[config.mk]
export PLATFORM = asap7
export DESIGN_NAME = pe_seq_ctrl_flat
export DESIGN_NICKNAME = d
export VERILOG_FILES = /design/src/rtl/pe_ctrl_pkg.sv /design/src/rtl/pe_seq_ctrl_if.sv /design/src/rtl/pe_seq_ctrl_addr_gen.sv /design/src/rtl/pe_seq_ctrl.sv /design/src/flat_wrapper.sv
export SDC_FILE = /design/constraint.sdc
export NUM_CORES = 1
export LEC_CHECK = 0
export BUFFER_PORTS_ARGS = -buffer_cell BUFx2_ASAP7_75t_R
export CAP_MARGIN = 20
export CORE_MARGIN = 1
export CORE_UTILIZATION = 56
export CORNER = WC
export DETAILED_ROUTE_END_ITERATION = 8
export GPL_TIMING_DRIVEN = 0
export PLACE_DENSITY = 0.83
export SYNTH_ARGS = -nofsm -noshare
export SYNTH_HDL_FRONTEND = slang
export SYNTH_SLANG_ARGS = --single-unit
[constraint.sdc]
# times in ps, capacitances in fF
create_clock -name clk -period 480 [get_ports clk]
set_input_delay 96 -clock clk [delete_from_list [all_inputs] [get_ports clk]]
set_output_delay 96 -clock clk [all_outputs]
set_load 10 [all_outputs]
[src/rtl/pe_ctrl_pkg.sv]
// -----------------------------------------------------------------------------
// pe_ctrl_pkg
// Shared definitions for the PE-array sequencing controller: default address
// and reduction-length widths, the controller state encoding and a small
// state-decode helper.
// No ports (package).
// -----------------------------------------------------------------------------
package pe_ctrl_pkg;

   localparam int ADDR_WIDTH_DEF = 12;
   localparam int K_WIDTH_DEF    = 10;

   typedef enum logic [2:0] {
      ST_IDLE  = 3'd0,
      ST_CLEAR = 3'd1,
      ST_FETCH = 3'd2,
      ST_DRAIN = 3'd3,
      ST_OUT   = 3'd4
   } pe_state_e;

   // Controller is busy in every state except IDLE.
   function automatic logic state_busy(input pe_state_e s);
      return (s != ST_IDLE);
   endfunction

endpackage

[src/rtl/pe_seq_ctrl_if.sv]
// -----------------------------------------------------------------------------
// pe_seq_ctrl_if
// Bundles the job-descriptor handshake, the SRAM read port, the PE-array
// control strobes and the result handshake of pe_seq_ctrl.
//   master : job issuer / environment (drives cfg_*, abort, out_ready)
//   slave  : the controller (drives cfg_ready, mem_rd_en, a_addr, w_addr,
//            pe_clear, pe_enable, out_valid, busy)
// -----------------------------------------------------------------------------
interface pe_seq_ctrl_if
   import pe_ctrl_pkg::*;
#(
   parameter int ADDR_WIDTH = ADDR_WIDTH_DEF,
   parameter int K_WIDTH    = K_WIDTH_DEF
);

   logic                  cfg_valid;
   logic                  cfg_ready;
   logic [K_WIDTH-1:0]    cfg_k_len;
   logic [ADDR_WIDTH-1:0] cfg_a_base;
   logic [ADDR_WIDTH-1:0] cfg_w_base;
   logic                  abort;
   logic                  mem_rd_en;
   logic [ADDR_WIDTH-1:0] a_addr;
   logic [ADDR_WIDTH-1:0] w_addr;
   logic                  pe_clear;
   logic                  pe_enable;
   logic                  out_valid;
   logic                  out_ready;
   logic                  busy;

   modport master (
      output cfg_valid, cfg_k_len, cfg_a_base, cfg_w_base, abort, out_ready,
      input  cfg_ready, mem_rd_en, a_addr, w_addr, pe_clear, pe_enable,
             out_valid, busy
   );

   modport slave (
      input  cfg_valid, cfg_k_len, cfg_a_base, cfg_w_base, abort, out_ready,
      output cfg_ready, mem_rd_en, a_addr, w_addr, pe_clear, pe_enable,
             out_valid, busy
   );

endinterface

[src/rtl/pe_seq_ctrl_addr_gen.sv]
// -----------------------------------------------------------------------------
// pe_addr_gen
// Activation/weight address and step-index generator.
//   clk, rstn            : clock, asynchronous active-low reset
//   load_i               : load base addresses, clear the step index
//   step_i               : advance both addresses and the index by one
//   a_base_i, w_base_i   : base addresses captured on load_i
//   k_len_i              : latched reduction length (used for last_o)
//   last_o               : current index is k_len_i-1
//   a_addr_o, w_addr_o   : registered SRAM read addresses (wrap modulo 2^AW)
// -----------------------------------------------------------------------------
module pe_addr_gen
   import pe_ctrl_pkg::*;
#(
   parameter int ADDR_WIDTH = ADDR_WIDTH_DEF,
   parameter int K_WIDTH    = K_WIDTH_DEF
) (
   input  logic                  clk,
   input  logic                  rstn,
   input  logic                  load_i,
   input  logic                  step_i,
   input  logic [ADDR_WIDTH-1:0] a_base_i,
   input  logic [ADDR_WIDTH-1:0] w_base_i,
   input  logic [K_WIDTH-1:0]    k_len_i,
   output logic                  last_o,
   output logic [ADDR_WIDTH-1:0] a_addr_o,
   output logic [ADDR_WIDTH-1:0] w_addr_o
);

   localparam logic [ADDR_WIDTH-1:0] A_ONE = {{(ADDR_WIDTH-1){1'b0}}, 1'b1};
   localparam logic [K_WIDTH-1:0]    K_ONE = {{(K_WIDTH-1){1'b0}}, 1'b1};

   logic [ADDR_WIDTH-1:0] a_addr_q, a_addr_d;
   logic [ADDR_WIDTH-1:0] w_addr_q, w_addr_d;
   logic [K_WIDTH-1:0]    idx_q, idx_d;

   // Next-value selection: load has priority over step; addresses wrap naturally.
   always_comb begin
      a_addr_d = a_addr_q;
      w_addr_d = w_addr_q;
      idx_d    = idx_q;
      if (load_i) begin
         a_addr_d = a_base_i;
         w_addr_d = w_base_i;
         idx_d    = {K_WIDTH{1'b0}};
      end else if (step_i) begin
         a_addr_d = a_addr_q + A_ONE;
         w_addr_d = w_addr_q + A_ONE;
         idx_d    = idx_q + K_ONE;
      end else begin
         a_addr_d = a_addr_q;
         w_addr_d = w_addr_q;
         idx_d    = idx_q;
      end
   end

   // Address and index registers.
   always_ff @(posedge clk or negedge rstn) begin
      if (!rstn) begin
         a_addr_q <= {ADDR_WIDTH{1'b0}};
         w_addr_q <= {ADDR_WIDTH{1'b0}};
         idx_q    <= {K_WIDTH{1'b0}};
      end else begin
         a_addr_q <= a_addr_d;
         w_addr_q <= w_addr_d;
         idx_q    <= idx_d;
      end
   end

   // Index never exceeds k_len-1, so a K_WIDTH counter covers k_len = 2^K-1.
   assign last_o   = (idx_q == (k_len_i - K_ONE));
   assign a_addr_o = a_addr_q;
   assign w_addr_o = w_addr_q;

endmodule

[src/rtl/pe_seq_ctrl.sv]
// -----------------------------------------------------------------------------
// pe_seq_ctrl
// Sequences one dot-product job on a PE array: accepts a job descriptor,
// clears the accumulators, streams k_len SRAM reads, lets the last read
// drain into the array and then presents the result until it is taken.
//   clk  : single clock, rising edge
//   rstn : asynchronous active-low reset
//   bus  : pe_seq_ctrl_if.slave (job handshake, abort, SRAM read port,
//          PE clear/enable, result handshake, busy)
// All outputs are driven straight from flops.
// -----------------------------------------------------------------------------
module pe_seq_ctrl
   import pe_ctrl_pkg::*;
#(
   parameter int ADDR_WIDTH = ADDR_WIDTH_DEF,
   parameter int K_WIDTH    = K_WIDTH_DEF
) (
   input  logic         clk,
   input  logic         rstn,
   pe_seq_ctrl_if.slave bus
);

   pe_state_e             state_q, state_d;
   logic [K_WIDTH-1:0]    k_len_q, k_len_d;
   logic                  cfg_ready_q, cfg_ready_d;
   logic                  busy_q, busy_d;
   logic                  pe_clear_q, pe_clear_d;
   logic                  mem_rd_en_q, mem_rd_en_d;
   logic                  pe_enable_q, pe_enable_d;
   logic                  out_valid_q, out_valid_d;

   logic                  accept_s;
   logic                  abort_s;
   logic                  load_s;
   logic                  step_s;
   logic                  last_s;
   logic [ADDR_WIDTH-1:0] a_addr_s;
   logic [ADDR_WIDTH-1:0] w_addr_s;

   // cfg_ready_q is only high in IDLE, and stays low until the first edge
   // after reset release.
   assign accept_s = bus.cfg_valid & cfg_ready_q;
   assign abort_s  = bus.abort & (state_q != ST_IDLE);

   // Next-state logic; abort overrides every transition outside IDLE.
   always_comb begin
      state_d = state_q;
      k_len_d = k_len_q;
      load_s  = 1'b0;
      step_s  = 1'b0;
      if (abort_s) begin
         state_d = ST_IDLE;
      end else begin
         case (state_q)
            ST_IDLE: begin
               if (accept_s) begin
                  state_d = ST_CLEAR;
                  k_len_d = bus.cfg_k_len;
                  load_s  = 1'b1;
               end else begin
                  state_d = ST_IDLE;
               end
            end
            ST_CLEAR: begin
               if (k_len_q != {K_WIDTH{1'b0}}) begin
                  state_d = ST_FETCH;
               end else begin
                  state_d = ST_OUT;
               end
            end
            ST_FETCH: begin
               step_s = 1'b1;
               if (last_s) begin
                  state_d = ST_DRAIN;
               end else begin
                  state_d = ST_FETCH;
               end
            end
            ST_DRAIN: begin
               state_d = ST_OUT;
            end
            ST_OUT: begin
               if (bus.out_ready) begin
                  state_d = ST_IDLE;
               end else begin
                  state_d = ST_OUT;
               end
            end
            default: begin
               state_d = ST_IDLE;
            end
         endcase
      end
   end

   // Output decode from the next state so every output is a flop that lines
   // up with the state it belongs to.
   always_comb begin
      cfg_ready_d = (state_d == ST_IDLE);
      busy_d      = state_busy(state_d);
      pe_clear_d  = (state_d == ST_CLEAR);
      mem_rd_en_d = (state_d == ST_FETCH);
      out_valid_d = (state_d == ST_OUT);
      // Enable follows the read strobe by one cycle (read latency); an abort
      // discards the read that is still in flight.
      pe_enable_d = mem_rd_en_q & ~abort_s;
   end

   // State, latched job length and output registers.
   always_ff @(posedge clk or negedge rstn) begin
      if (!rstn) begin
         state_q     <= ST_IDLE;
         k_len_q     <= {K_WIDTH{1'b0}};
         cfg_ready_q <= 1'b0;
         busy_q      <= 1'b0;
         pe_clear_q  <= 1'b0;
         mem_rd_en_q <= 1'b0;
         pe_enable_q <= 1'b0;
         out_valid_q <= 1'b0;
      end else begin
         state_q     <= state_d;
         k_len_q     <= k_len_d;
         cfg_ready_q <= cfg_ready_d;
         busy_q      <= busy_d;
         pe_clear_q  <= pe_clear_d;
         mem_rd_en_q <= mem_rd_en_d;
         pe_enable_q <= pe_enable_d;
         out_valid_q <= out_valid_d;
      end
   end

   pe_addr_gen #(
      .ADDR_WIDTH (ADDR_WIDTH),
      .K_WIDTH    (K_WIDTH)
   ) u_addr_gen (
      .clk      (clk),
      .rstn     (rstn),
      .load_i   (load_s),
      .step_i   (step_s),
      .a_base_i (bus.cfg_a_base),
      .w_base_i (bus.cfg_w_base),
      .k_len_i  (k_len_q),
      .last_o   (last_s),
      .a_addr_o (a_addr_s),
      .w_addr_o (w_addr_s)
   );

   assign bus.cfg_ready = cfg_ready_q;
   assign bus.busy      = busy_q;
   assign bus.pe_clear  = pe_clear_q;
   assign bus.mem_rd_en = mem_rd_en_q;
   assign bus.pe_enable = pe_enable_q;
   assign bus.out_valid = out_valid_q;
   assign bus.a_addr    = a_addr_s;
   assign bus.w_addr    = w_addr_s;

endmodule

[src/flat_wrapper.sv]
// flat-port wrapper written by rule: the top's interface ports become plain ports
module pe_seq_ctrl_flat import pe_ctrl_pkg::*;
#(
   parameter int ADDR_WIDTH = ADDR_WIDTH_DEF,
   parameter int K_WIDTH    = K_WIDTH_DEF
)
  (clk, rstn, bus_cfg_valid, bus_cfg_k_len, bus_cfg_a_base, bus_cfg_w_base, bus_abort, bus_out_ready, bus_cfg_ready, bus_mem_rd_en, bus_a_addr, bus_w_addr, bus_pe_clear, bus_pe_enable, bus_out_valid, bus_busy);
  pe_seq_ctrl_if #(.ADDR_WIDTH(ADDR_WIDTH), .K_WIDTH(K_WIDTH)) bus_i ();
  input  logic clk;
  input  logic rstn;
  input wire logic [$bits(bus_i.cfg_valid)-1:0] bus_cfg_valid;
  input wire logic [$bits(bus_i.cfg_k_len)-1:0] bus_cfg_k_len;
  input wire logic [$bits(bus_i.cfg_a_base)-1:0] bus_cfg_a_base;
  input wire logic [$bits(bus_i.cfg_w_base)-1:0] bus_cfg_w_base;
  input wire logic [$bits(bus_i.abort)-1:0] bus_abort;
  input wire logic [$bits(bus_i.out_ready)-1:0] bus_out_ready;
  output wire logic [$bits(bus_i.cfg_ready)-1:0] bus_cfg_ready;
  output wire logic [$bits(bus_i.mem_rd_en)-1:0] bus_mem_rd_en;
  output wire logic [$bits(bus_i.a_addr)-1:0] bus_a_addr;
  output wire logic [$bits(bus_i.w_addr)-1:0] bus_w_addr;
  output wire logic [$bits(bus_i.pe_clear)-1:0] bus_pe_clear;
  output wire logic [$bits(bus_i.pe_enable)-1:0] bus_pe_enable;
  output wire logic [$bits(bus_i.out_valid)-1:0] bus_out_valid;
  output wire logic [$bits(bus_i.busy)-1:0] bus_busy;
  assign bus_i.cfg_valid = bus_cfg_valid;
  assign bus_i.cfg_k_len = bus_cfg_k_len;
  assign bus_i.cfg_a_base = bus_cfg_a_base;
  assign bus_i.cfg_w_base = bus_cfg_w_base;
  assign bus_i.abort = bus_abort;
  assign bus_i.out_ready = bus_out_ready;
  assign bus_cfg_ready = bus_i.cfg_ready;
  assign bus_mem_rd_en = bus_i.mem_rd_en;
  assign bus_a_addr = bus_i.a_addr;
  assign bus_w_addr = bus_i.w_addr;
  assign bus_pe_clear = bus_i.pe_clear;
  assign bus_pe_enable = bus_i.pe_enable;
  assign bus_out_valid = bus_i.out_valid;
  assign bus_busy = bus_i.busy;
  pe_seq_ctrl #(.ADDR_WIDTH(ADDR_WIDTH), .K_WIDTH(K_WIDTH)) u_core (.clk(clk), .rstn(rstn), .bus(bus_i));
endmodule
**Yosys cells after proc, flatten, opt, wreduce, memory -nomap -nowiden**

Index checks and enable logic that the tools add are counted.

- Bits in registers: 53
- Input port bits: 39
- Output and inout bits: 30
- Word-level logic and storage cells: 51

- $add $sub $neg: 4
- Eq/ne operators: 8
- Mux-type cells: 17
- Bitwise operators: 4
- Reduce and logical (&&, ||, !) cells: 7

Operator list:

| kind | number |
|---|---|
| $mux 12 | 4 |
| $add 12x1->12 const B | 2 |
| $mux 10 | 2 |
| $pmux 3 s5 | 1 |
| $add 10x1->10 const B | 1 |
| $eq 10x10->1 | 1 |
| $reduce_bool 10->1 | 1 |
| $sub 10x1->10 const B | 1 |
| $eq 3x2->1 const B | 3 |
| $mux 3 | 3 |
| $mux 1 | 7 |
| $eq 3x1->1 const B | 2 |
| $eq 3x3->1 const B | 2 |
| $logic_not 3->1 | 2 |
| $reduce_bool 3->1 | 2 |
| $and 1x1->1 | 3 |
| $reduce_and 3->1 | 1 |
| $reduce_bool 2->1 | 1 |
| $not 1->1 | 1 |

**Longest topological paths before layout**

Gate-level depths: netlist of the first run.

- Depth in word-level cells: 6
- Depth in mapped cells: 8
- Depth with buffers taken out: 6

**Hierarchy**

A second synthesis of the first run with hierarchy kept.

- Cell total of the unflattened synthesis: 327
- Area, all modules: 45.154 um^2

By module, submodules not included:

| module | times used | cells each | area each (um^2) | seq. area each (um^2) |
|---|---|---|---|---|
| pe_addr_gen | 1 | 236 | 32.470 | 12.889 |
| pe_seq_ctrl | 1 | 91 | 12.685 | 6.823 |

**Worst setup path before layout of the first run**

No wires, ideal clock.

- Path type: register -> register
- From: register u_core.u_addr_gen.idx_q[0]
- To: register u_core.u_addr_gen.idx_q[7]
- Library setup time: 33.0 ps
- Data arrival time: 415.6 ps
- Data required time: 447.0 ps
- Setup slack: 31.4 ps
- Cell stages (with the launch flop): 7
- Buffers on the path: 1
- Clock period less this slack: 448.6 ps
- Cell sequence: DFFASRHQNx1 > OR2x2 > OR5x1 > OR4x1 > OAI21x1 > OA211x2 > BUFx3

- Cells in the longest elaborated chain, start to end: 3

RTL lines:

| item | line | text |
|---|---|---|
| from (decl) | pe_seq_ctrl_addr_gen.sv:35 | `logic [K_WIDTH-1:0] idx_q, idx_d;` |
| from (signal assigned) | pe_seq_ctrl_addr_gen.sv:62 | `idx_q <= {K_WIDTH{1'b0}};` |
| from (signal assigned) | pe_seq_ctrl_addr_gen.sv:66 | `idx_q <= idx_d;` |
| $add 10x1->10 | pe_seq_ctrl_addr_gen.sv:49 | `idx_d = idx_q + K_ONE;` |
| $mux 10 | pe_seq_ctrl_addr_gen.sv:46 | `end else if (step_i) begin` |
| $mux 10 | pe_seq_ctrl_addr_gen.sv:42 | `if (load_i) begin` |

Every way passes these cells. The select of a mux whose other input is x is not followed.
A chain may end at the register's enable or synchronous reset.

**Worst setup path after layout of the first run**

- From: register u_core.state_q[0]
- To: register u_core.u_addr_gen.idx_q[9]

- Cells in the longest elaborated chain, start to end: 4
- Elaborated cells on any way between the ends: 10
- Those cells by class: 1 x eq/ne; 5 x mux; 1 x bitwise; 3 x reduce/logical

RTL lines:

| item | line | text |
|---|---|---|
| from (decl) | pe_seq_ctrl.sv:23 | `pe_state_e state_q, state_d;` |
| from (signal assigned) | pe_seq_ctrl.sv:121 | `state_q <= state_d;` |
| $eq 3x2->1 (tied with other cells) | pe_seq_ctrl.sv:54 | `case (state_q)` |
| $mux 1 or $and 1x1->1 (tied branches) | pe_seq_ctrl.sv:54, pe_seq_ctrl.sv:43 |  |
| $mux 1 | pe_seq_ctrl.sv:51 | `if (abort_s) begin` |
| $reduce_bool 2->1 (no source line) or $mux 10 (tied branches) | - |  |

Parallel ways exist; a longest one is shown, timed or not.

==> results.ini, run 1 <==
[outcome]
run_status=complete, no violations

[pwr]
p_sw_uw=292
combPwrFrac=0.605
switching_share=0.484
internal-power_uw=311
leakage_nw=540
irDropWorstVdd_mv=3.44
power.density_cell_area_nw_per_um2=10900
pwr-share-clk=0.085
power.sequential.fraction=0.310

[yosys]
sequential_cell_area_fraction_in_the_yosys_report=0.440
post-synth-top-count-cell=DFFASRHQNx1
syn_avg_cell_area_um2=0.145
syn_inst=310
dominantRegCellSynth=DFFASRHQNx1
post_synth_instance_area_um2=44.8
synth_seq_cells=52
synth-warning-count=1
synth_top_cells_by_area=DFFASRHQNx1 44%, AO21x1 6.4%, AND2x2 4.7%
synth_top_cell_area_share=0.440
asyncSetResetFlopFracSynth=1.00
yosysTopAreaCell=DFFASRHQNx1
netlist_cell_types=39
synth_commonest_cells=52 x DFFASRHQNx1, 43 x INVx1, 33 x AO21x1, 24 x AND2x2, 14 x AND3x1

[critical_path]
crit_top_cell=BUFx3
cp_top_family=simple AND/OR/NAND/NOR gates
largest_fanout_on_the_critical_path=7
critical_path_cell_by_cell=BUFx3, INVx2, OR5x1, BUFx3, OR4x1, XOR2x2, AND2x2
cp_data_arrival_time_ps=530
worst-path-buf-inv=3
start_kind=flip-flop
timing.setup.critical_path_class=flip-flop to flip-flop
critical-path-max-stage-delay_ps=96
cp_slowest_cell=DFFASRHQNx1
crit_required_ps=541
reg2reg_setup_slack_ps=11
end_kind=flip-flop

[finish]
antenna_cells_inserted=0
finish.net_count=480
finalInstanceArea_um2=55.3
layout-area-overhead-vs-synth_pct=23.4
drive_gt1_frac=0.373

[route]
detail-route-antenna-nets=0
detail_route.iter0.violations=80
vias=3303
drc=0
detail_route.wl_per_cell_um=1.76
routed_m4_length_um=87
wl_m2_um=324
vias_per_cell=6.53
m3_length_um=434
routed_wirelength_um=893
detail_route.first_pass.iterations=3

[timing]
finalSetupViolations=0
timing.final.hold_violations=0
max_slew_margin=0.596
final.period_utilization=0.978
post_route_setup_tns_ps=0
tightest_slew_ps=129
setup_repair_after_global_routing_missed_its_margin=false
fin_skew_ps=12.6
fin_crit_ps=469
maxClockFrequency_mhz=2130
final_max_slew_viol_count=0

[run]
timing.max_cap.violations=0

[clock_tree]
ctsResizeCount=0
cts_inserted_buffers=5
cts_root_buf=BUFx2
cts_buffer_depth=2
cts_num_sinks=52
cts_tree=built
clk_pin_slew_ps=77
cts.htree.levels=2
clock_latency_on_the_worst_skew_pair_ps=90

[die]
die_w_um=10.9
start_util=0.582
core.rowCount=32
core_um2=77.0
fp.dieH_um=10.9
ios=69
die_area_um2=120

[global_route]
grt_remaining_overflow=0
grt_pass1_wl_um=1460
grt_use_total=0.0927
grt_pass1_vias=3109
grt_max_degree=29

[placement]
globalplace.congestion=0.560
buffers_added_on_ports=68
place.detailed.hpwl_um=683
total_cell_area_at_the_placement_stage_um2=54.2

[worst_hold_path]
holdCritPathClass=primary input to asynchronous set/reset pin

-- placed cells by master (no fill, tap or decap), types with 6 or more instances in the layout --
| cell type | count |
|---|---|
| XNOR2x2 | 9 |
| XNOR2x1 | 10 |
| TIEHIx1 | 52 |
| INVx1 | 43 |
| NAND2x1 | 10 |
| OR3x1 | 11 |
| NOR2x1 | 8 |
| XOR2x2 | 11 |
| OAI21x1 | 8 |
| AO21x1 | 33 |
| BUFx2 | 84 |
| OR4x1 | 11 |
| DFFASRHQNx1 | 52 |
| BUFx3 | 6 |
| AND2x2 | 24 |
| AND3x1 | 14 |
-- routing by layer --
metal	share of wire	global-route usage
M3	0.49	0.180
M4	0.097	0.0209
M5	0.053	0.0393
M2	0.36	0.215
M6	0	0
M7	0	0
-- registers in the layout, summed over array words and instances, names as in the netlist --
name                        count
u_core.bus.pe_enable            1
u_core.k_len_q                 10
u_core.bus.pe_clear             1
u_core.bus.mem_rd_en            1
u_core.bus.out_valid            1
u_core.u_addr_gen.idx_q        10
u_core.u_addr_gen.w_addr_o     12
u_core.state_q                  2
u_core.u_addr_gen.a_addr_o     12
u_core.bus.busy                 1
u_core.bus.cfg_ready            1
-- timing repair --
item,in CTS,in global routing
pin swaps,0,2
hold buffers,0,0
endpoints found under the setup margin,2,2
setup buffers,2,2
-- path summary, 6_finish.rpt --
| kind | start | end | depth (start not counted) |
|---|---|---|---|
| max in group asynchronous | rstn | u_core.u_addr_gen.idx_q[8]$_DFFE_PN0P_ | 2 |
| min | rstn | u_core.u_addr_gen.a_addr_o[10]$_DFFE_PN0P_ | 1 |
| min reg2reg | u_core.bus.mem_rd_en$_DFF_PN0_ | u_core.bus.pe_enable$_DFF_PN0_ | 2 |
| min in group clk | bus_cfg_a_base[1] | u_core.u_addr_gen.a_addr_o[1]$_DFFE_PN0P_ | 2 |
| max reg2reg | u_core.state_q[0]$_DFF_PN0_ | u_core.u_addr_gen.idx_q[9]$_DFFE_PN0P_ | 7 |
| max | u_core.state_q[0]$_DFF_PN0_ | u_core.u_addr_gen.idx_q[9]$_DFFE_PN0P_ | 7 |
-- metrics by stage --
stage	hold WS [ps]	std cells	util	total power [mW]	setup WS, ps
3_5_place_dp	104	494	0.704	0.553	6.25
4_1_cts	4.13	504	0.716	0.604	5.83
5_1_grt	0.937	506	0.719	0.624	0.154
2_1_floorplan	67.8	361	-	0.489	31.4
6_report	3.06	506	0.719	0.604	10.8
3_3_place_gp	98.6	493	0.700	0.547	10.6
-- cells by family (layout without fill, tap and decap cells) --
logic type,Yosys count,in the layout,share of synthesized area
buf+inv,60,141,0.0745
compound gates,64,64,0.154
simple gates,103,103,0.220
other cells,1,52,0.000976
flops,52,52,0.440
xor+xnor,30,30,0.111
-- final cells by class --
type | instances | area, µm²
timing repair buffer | 73 | 5.60
tie | 52 | 2.27
clock buffer | 7 | 0.714
tap | 64 | 1.87
clock inverter | 1 | 0.0729
buffer | 15 | 1.33
sequential | 52 | 19.7
multi-input combinational | 197 | 21.7
inverter | 45 | 2.01
fill | 439 | 21.7
-- power by group through the flow --
| stage | clock, mW | combinational [mW] | sequential [mW] |
|---|---|---|---|
| floorplan | 0 | 0.305 | 0.184 |
| global placement | 0 | 0.357 | 0.190 |
| detailed placement | 0 | 0.362 | 0.190 |
| CTS | 0.0520 | 0.365 | 0.187 |
| global route | 0.0544 | 0.379 | 0.190 |
| finish | 0.0516 | 0.365 | 0.187 |
No activity file was read; power rests on OpenSTA's default activity.
==> run 2, diff against run 1 <==
--- a/config.mk
+++ b/config.mk
@@ -5,7 +5,7 @@
 export SDC_FILE = /design/constraint.sdc
 export NUM_CORES = 1
 export LEC_CHECK = 0
-export BUFFER_PORTS_ARGS = -buffer_cell BUFx2_ASAP7_75t_R
+export BUFFER_PORTS_ARGS = -buffer_cell BUFx4_ASAP7_75t_R
 export CAP_MARGIN = 20
 export CORE_MARGIN = 1
 export CORE_UTILIZATION = 56
==> results.ini, run 2 (synthesis gave the netlist of run 1 again) <==
[route]
detail_route.iter0.violations=123
routed_wirelength_um=865
vias=3238
detail_route.wl_per_cell_um=1.72
detail_route.first_pass.iterations=4
detail-route-antenna-nets=0
drc=0
vias_per_cell=6.45

[timing]
final_max_slew_viol_count=0
timing.final.hold_violations=0
fin_crit_ps=469
tightest_slew_ps=189
holdWs_ps=32.7
setup_slack_ps=11.4
fin_skew_ps=9.58
max_slew_margin=0.411
post_route_setup_tns_ps=0
final.period_utilization=0.976
setup_repair_after_global_routing_missed_its_margin=false
maxClockFrequency_mhz=2130
finalSetupViolations=0

[die]
die_w_um=10.9
core.rowCount=32
die_area_um2=120
fp.dieH_um=10.9
ios=69
core_um2=77.0
start_util=0.582

[clock_tree]
cts_num_sinks=52
cts.htree.levels=2
clock_latency_on_the_worst_skew_pair_ps=85
cts_root_buf=BUFx2
cts_inserted_buffers=5
ctsResizeCount=0
cts_buffer_depth=2
cts_tree=built
clk_pin_slew_ps=70

[critical_path]
crit_top_cell=BUFx3
worst-path-buf-inv=3
cp_num_cells=7
reg2reg_setup_slack_ps=11
worstRegToRegCells=7
largest_fanout_on_the_critical_path=7
crit_required_ps=539
critical_path_cell_by_cell=BUFx3, INVx2, OR5x1, OR4x1, OAI21x1, OA211x2, BUFx3
cp_slowest_cell=OR5x1
end_kind=flip-flop
start_kind=flip-flop
crit-reg2reg-capture=u_core.u_addr_gen.idx_q[7]$_DFFE_PN0P_
critical-path-max-stage-delay_ps=99
cp_data_arrival_time_ps=527
timing.setup.critical_path_class=flip-flop to flip-flop
r2r-start=u_core.state_q[0]$_DFF_PN0_
cp_top_family=simple AND/OR/NAND/NOR gates

[finish]
layout.area.seq_um2=19.7
layout-area-overhead-vs-synth_pct=26.4
most_common_library_cell_in_the_layout_ignoring_fill_and_taps=BUFx4
multi_input_area_um2=21.7
finish.net_count=477
mostFrequentLayoutCells=68 x BUFx4, 52 x DFFASRHQNx1, 52 x TIEHIx1
antenna_cells_inserted=0
fillers=425
layout.cells.non_filler=502
drive_gt1_frac=0.368

[pwr]
leakage_nw=581
irDropWorstVdd_mv=3.45
report.power.total_uw=617
power.density_cell_area_nw_per_um2=10900

[global_route]
grt_max_degree=53
grt_remaining_overflow=0
grt_use_total=0.0911
grt_pass1_vias=3149
grt_pass1_wl_um=1440

[placement]
placedCellCount=493
dp_slack_ps=9.42
place.detailed.hpwl_um=674
buffers_added_on_ports=68
globalplace.congestion=0.543

[outcome]
run_status=complete, no violations

[run]
timing.max_cap.violations=0

[worst_hold_path]
holdCritPathClass=primary input to asynchronous set/reset pin

==> run 2: layout make-up <==
type,instances,area share
tie,52,0.0401
multi-input combinational,197,0.384
timing repair buffer,70,0.125
sequential,52,0.348
buffer,15,0.0234
tap,64,0.0329
clock buffer,7,0.0113
inverter,45,0.0355
==> run 2: worst max-delay path by stage <==
stage | from | to | slack, ps
CTS | u_core.state_q[0]$_DFF_PN0_ | u_core.u_addr_gen.idx_q[7]$_DFFE_PN0P_ | 13
global route | u_core.state_q[0]$_DFF_PN0_ | u_core.u_addr_gen.idx_q[6]$_DFFE_PN0P_ | 0.6
detailed placement | u_core.u_addr_gen.idx_q[1]$_DFFE_PN0P_ | u_core.u_addr_gen.idx_q[6]$_DFFE_PN0P_ | 9
floorplan | u_core.u_addr_gen.idx_q[0]$_DFFE_PN0P_ | u_core.u_addr_gen.idx_q[7]$_DFFE_PN0P_ | 31
global placement | u_core.u_addr_gen.idx_q[0]$_DFFE_PN0P_ | u_core.u_addr_gen.idx_q[6]$_DFFE_PN0P_ | 10
finish | u_core.state_q[0]$_DFF_PN0_ | u_core.u_addr_gen.idx_q[7]$_DFFE_PN0P_ | 11
==> run 2: per-stage QoR <==
stage               utilization  cell area [µm²]
floorplan                     -             47.1
global placement          0.726             55.9
detailed placement        0.726             55.9
CTS                       0.736             56.7
global route              0.736             56.7
finish                    0.736             56.7
==> run 2: per-layer routing <==
layer	GRT usage	routed length (µm)	vias up
M7	0	0	-
M3	0.189	427	237
M1	-	-	1228
M6	0	0	0
M2	0.202	299	1726
M4	0.0213	97	47
M5	0.0328	40	0
==> run 2: power by group <==
part           leakage [nW]  switching [mW]  total, mW  internal (mW)
Combinational           456           0.221      0.383          0.162
Clock                  9.90          0.0296     0.0465         0.0168
Sequential              116          0.0388      0.187          0.148
Total                   581           0.289      0.617          0.327
==> run 2: timing repair <==
action                                  4_1_cts  5_1_grt
endpoints found under the setup margin        2        2
endpoints found under the hold margin         0        0
pin swaps                                     0        1
hold buffers                                  0        0
setup buffers                                 2        0
cloned                                        0        0
==> run 2: worst reg2reg max path, stage by stage (launching register included) <==
cell         delay [ps]
DFFASRHQNx1          94
BUFx3                42
INVx2                21
OR5x1                99
OR4x1                93
OAI21x1              24
OA211x2              44
BUFx3                25
==> run 3, diff against run 2 <==
--- a/config.mk
+++ b/config.mk
@@ -8,11 +8,11 @@
 export BUFFER_PORTS_ARGS = -buffer_cell BUFx4_ASAP7_75t_R
 export CAP_MARGIN = 20
 export CORE_MARGIN = 1
-export CORE_UTILIZATION = 56
+export CORE_UTILIZATION = 39
 export CORNER = WC
 export DETAILED_ROUTE_END_ITERATION = 8
 export GPL_TIMING_DRIVEN = 0
-export PLACE_DENSITY = 0.83
+export PLACE_DENSITY = 0.62
 export SYNTH_ARGS = -nofsm -noshare
 export SYNTH_HDL_FRONTEND = slang
 export SYNTH_SLANG_ARGS = --single-unit
==> results.ini, run 3 (synthesis gave the netlist of run 1 again) <==
[timing]
final_max_slew_viol_count=0
holdWs_ps=34.5
setup_repair_after_global_routing_missed_its_margin=false
max_slew_margin=0.336
fin_skew_ps=7.53
final.period_utilization=0.965
finalSetupViolations=0
tightest_slew_ps=212
maxClockFrequency_mhz=2160
timing.final.hold_violations=0
post_route_setup_tns_ps=0
fin_crit_ps=463

[pwr]
irDropWorstVdd_mv=4.60
report.power.total_uw=629
leakage_nw=587
power.density_cell_area_nw_per_um2=10900

[clock_tree]
post_cts.repair.setup_buffers=2
ctsResizeCount=0
postCtsHoldBufs=0
clk_pin_slew_ps=43
cts_root_buf=BUFx4
cts_inserted_buffers=5
clock_latency_on_the_worst_skew_pair_ps=88
cts.htree.levels=2
cts_buffer_depth=2
cts_tree=built
cts_num_sinks=52

[die]
die_w_um=12.7
start_util=0.398
fp.dieH_um=12.7
core_um2=113
ios=69
core.rowCount=39
die_area_um2=162

[finish]
layout-area-overhead-vs-synth_pct=28.4
mostFrequentLayoutCells=73 x BUFx4, 52 x DFFASRHQNx1, 52 x TIEHIx1
most_common_library_cell_in_the_layout_ignoring_fill_and_taps=BUFx4
fillers=622
antenna_cells_inserted=0
drive_gt1_frac=0.369
finish.net_count=477

[critical_path]
cp_data_arrival_time_ps=523
crit_required_ps=540
timing.setup.critical_path_class=flip-flop to flip-flop
end_kind=flip-flop
critical-path-max-stage-delay_ps=100
cp_slowest_cell=OR5x1
critical_path_cell_by_cell=BUFx3, INVx2, OR5x1, OR4x1, OAI21x1, OA211x2, BUFx3
crit_top_cell=BUFx3
start_kind=flip-flop
largest_fanout_on_the_critical_path=7

[global_route]
grt_max_degree=53
grt_use_total=0.0698
grt_remaining_overflow=0
grt_pass1_vias=3125
grt_pass1_wl_um=1470

[route]
drc=0
vias_per_cell=6.25
detail_route.wl_per_cell_um=1.79
detail_route.first_pass.iterations=3
routed_wirelength_um=925
detail-route-antenna-nets=0
vias=3233
detail_route.iter0.violations=70

[run]
timing.max_cap.violations=0

[placement]
buffers_added_on_ports=68
globalplace.congestion=0.541
place.detailed.hpwl_um=692

[outcome]
run_status=complete, no violations

[worst_hold_path]
holdCritPathClass=primary input to asynchronous set/reset pin

run 3: cell types whose count changed in the layout (fill, tap and decap cells not counted), sizes merged:
cell,change
BUF,-1
CKINVDC,+1
INV,+1
run 3: metrics by stage:
step	cells	cell area, µm²	worst slack [ps]	utilization
2_1_floorplan	361	47.1	31.4	-
3_3_place_gp	507	56.3	8.42	0.500
3_5_place_dp	507	56.3	6.52	0.500
4_1_cts	517	57.5	18.9	0.511
5_1_grt	517	57.5	2.33	0.511
6_report	517	57.5	17.0	0.511
run 3: layer usage:
| metal | track usage | share of wire | wire, µm | vias to the layer above |
|---|---|---|---|---|
| M4 | 0.0210 | 0.083 | 77 | 45 |
| M7 | 0 | 0 | 0 | - |
| M6 | 0 | 0 | 0 | 0 |
| M3 | 0.135 | 0.48 | 447 | 172 |
| M2 | 0.161 | 0.38 | 355 | 1789 |
| M5 | 0.0270 | 0.049 | 45 | 0 |
| M1 | - | - | - | 1227 |
run 3: layout make-up:
class,count,area (µm²),share of cell area
multi-input combinational,197,21.7,0.378
timing repair buffer,70,7.09,0.123
buffer,15,1.33,0.0231
clock inverter,2,0.408,0.00709
tie,52,2.27,0.0395
tap,78,2.27,0.0395
inverter,45,2.01,0.0350
sequential,52,19.7,0.343
clock buffer,6,0.714,0.0124
run 3: worst paths after layout:
check / start / to / slack (ps) / cells after the start
max: u_core.state_q[0]$_DFF_PN0_ / u_core.u_addr_gen.idx_q[7]$_DFFE_PN0P_ / 17 / 7
min: rstn / u_core.bus.pe_enable$_DFF_PN0_ / 35 / 1
max reg2reg: u_core.state_q[0]$_DFF_PN0_ / u_core.u_addr_gen.idx_q[7]$_DFFE_PN0P_ / 17 / 7
min reg2reg: u_core.bus.mem_rd_en$_DFF_PN0_ / u_core.bus.pe_enable$_DFF_PN0_ / 98 / 2
max in group asynchronous: rstn / u_core.k_len_q[8]$_DFFE_PN0P_ / 379 / 1
min in group clk: bus_cfg_a_base[6] / u_core.u_addr_gen.a_addr_o[6]$_DFFE_PN0P_ / 42 / 2
run 3: critical path: cells and delay by family, from the launching register on:
kind / cells / cell delay, ps
DFF: 1 / 88
buffers and inverters: 3 / 87
AOI/OAI and AO/OA: 2 / 67
and+or+nand+nor: 2 / 193
run 3: power breakdown:
group,internal [mW],switching (mW),total (mW)
logic,0.162,0.221,0.384
clock network,0.0238,0.0342,0.0580
registers,0.148,0.0388,0.187
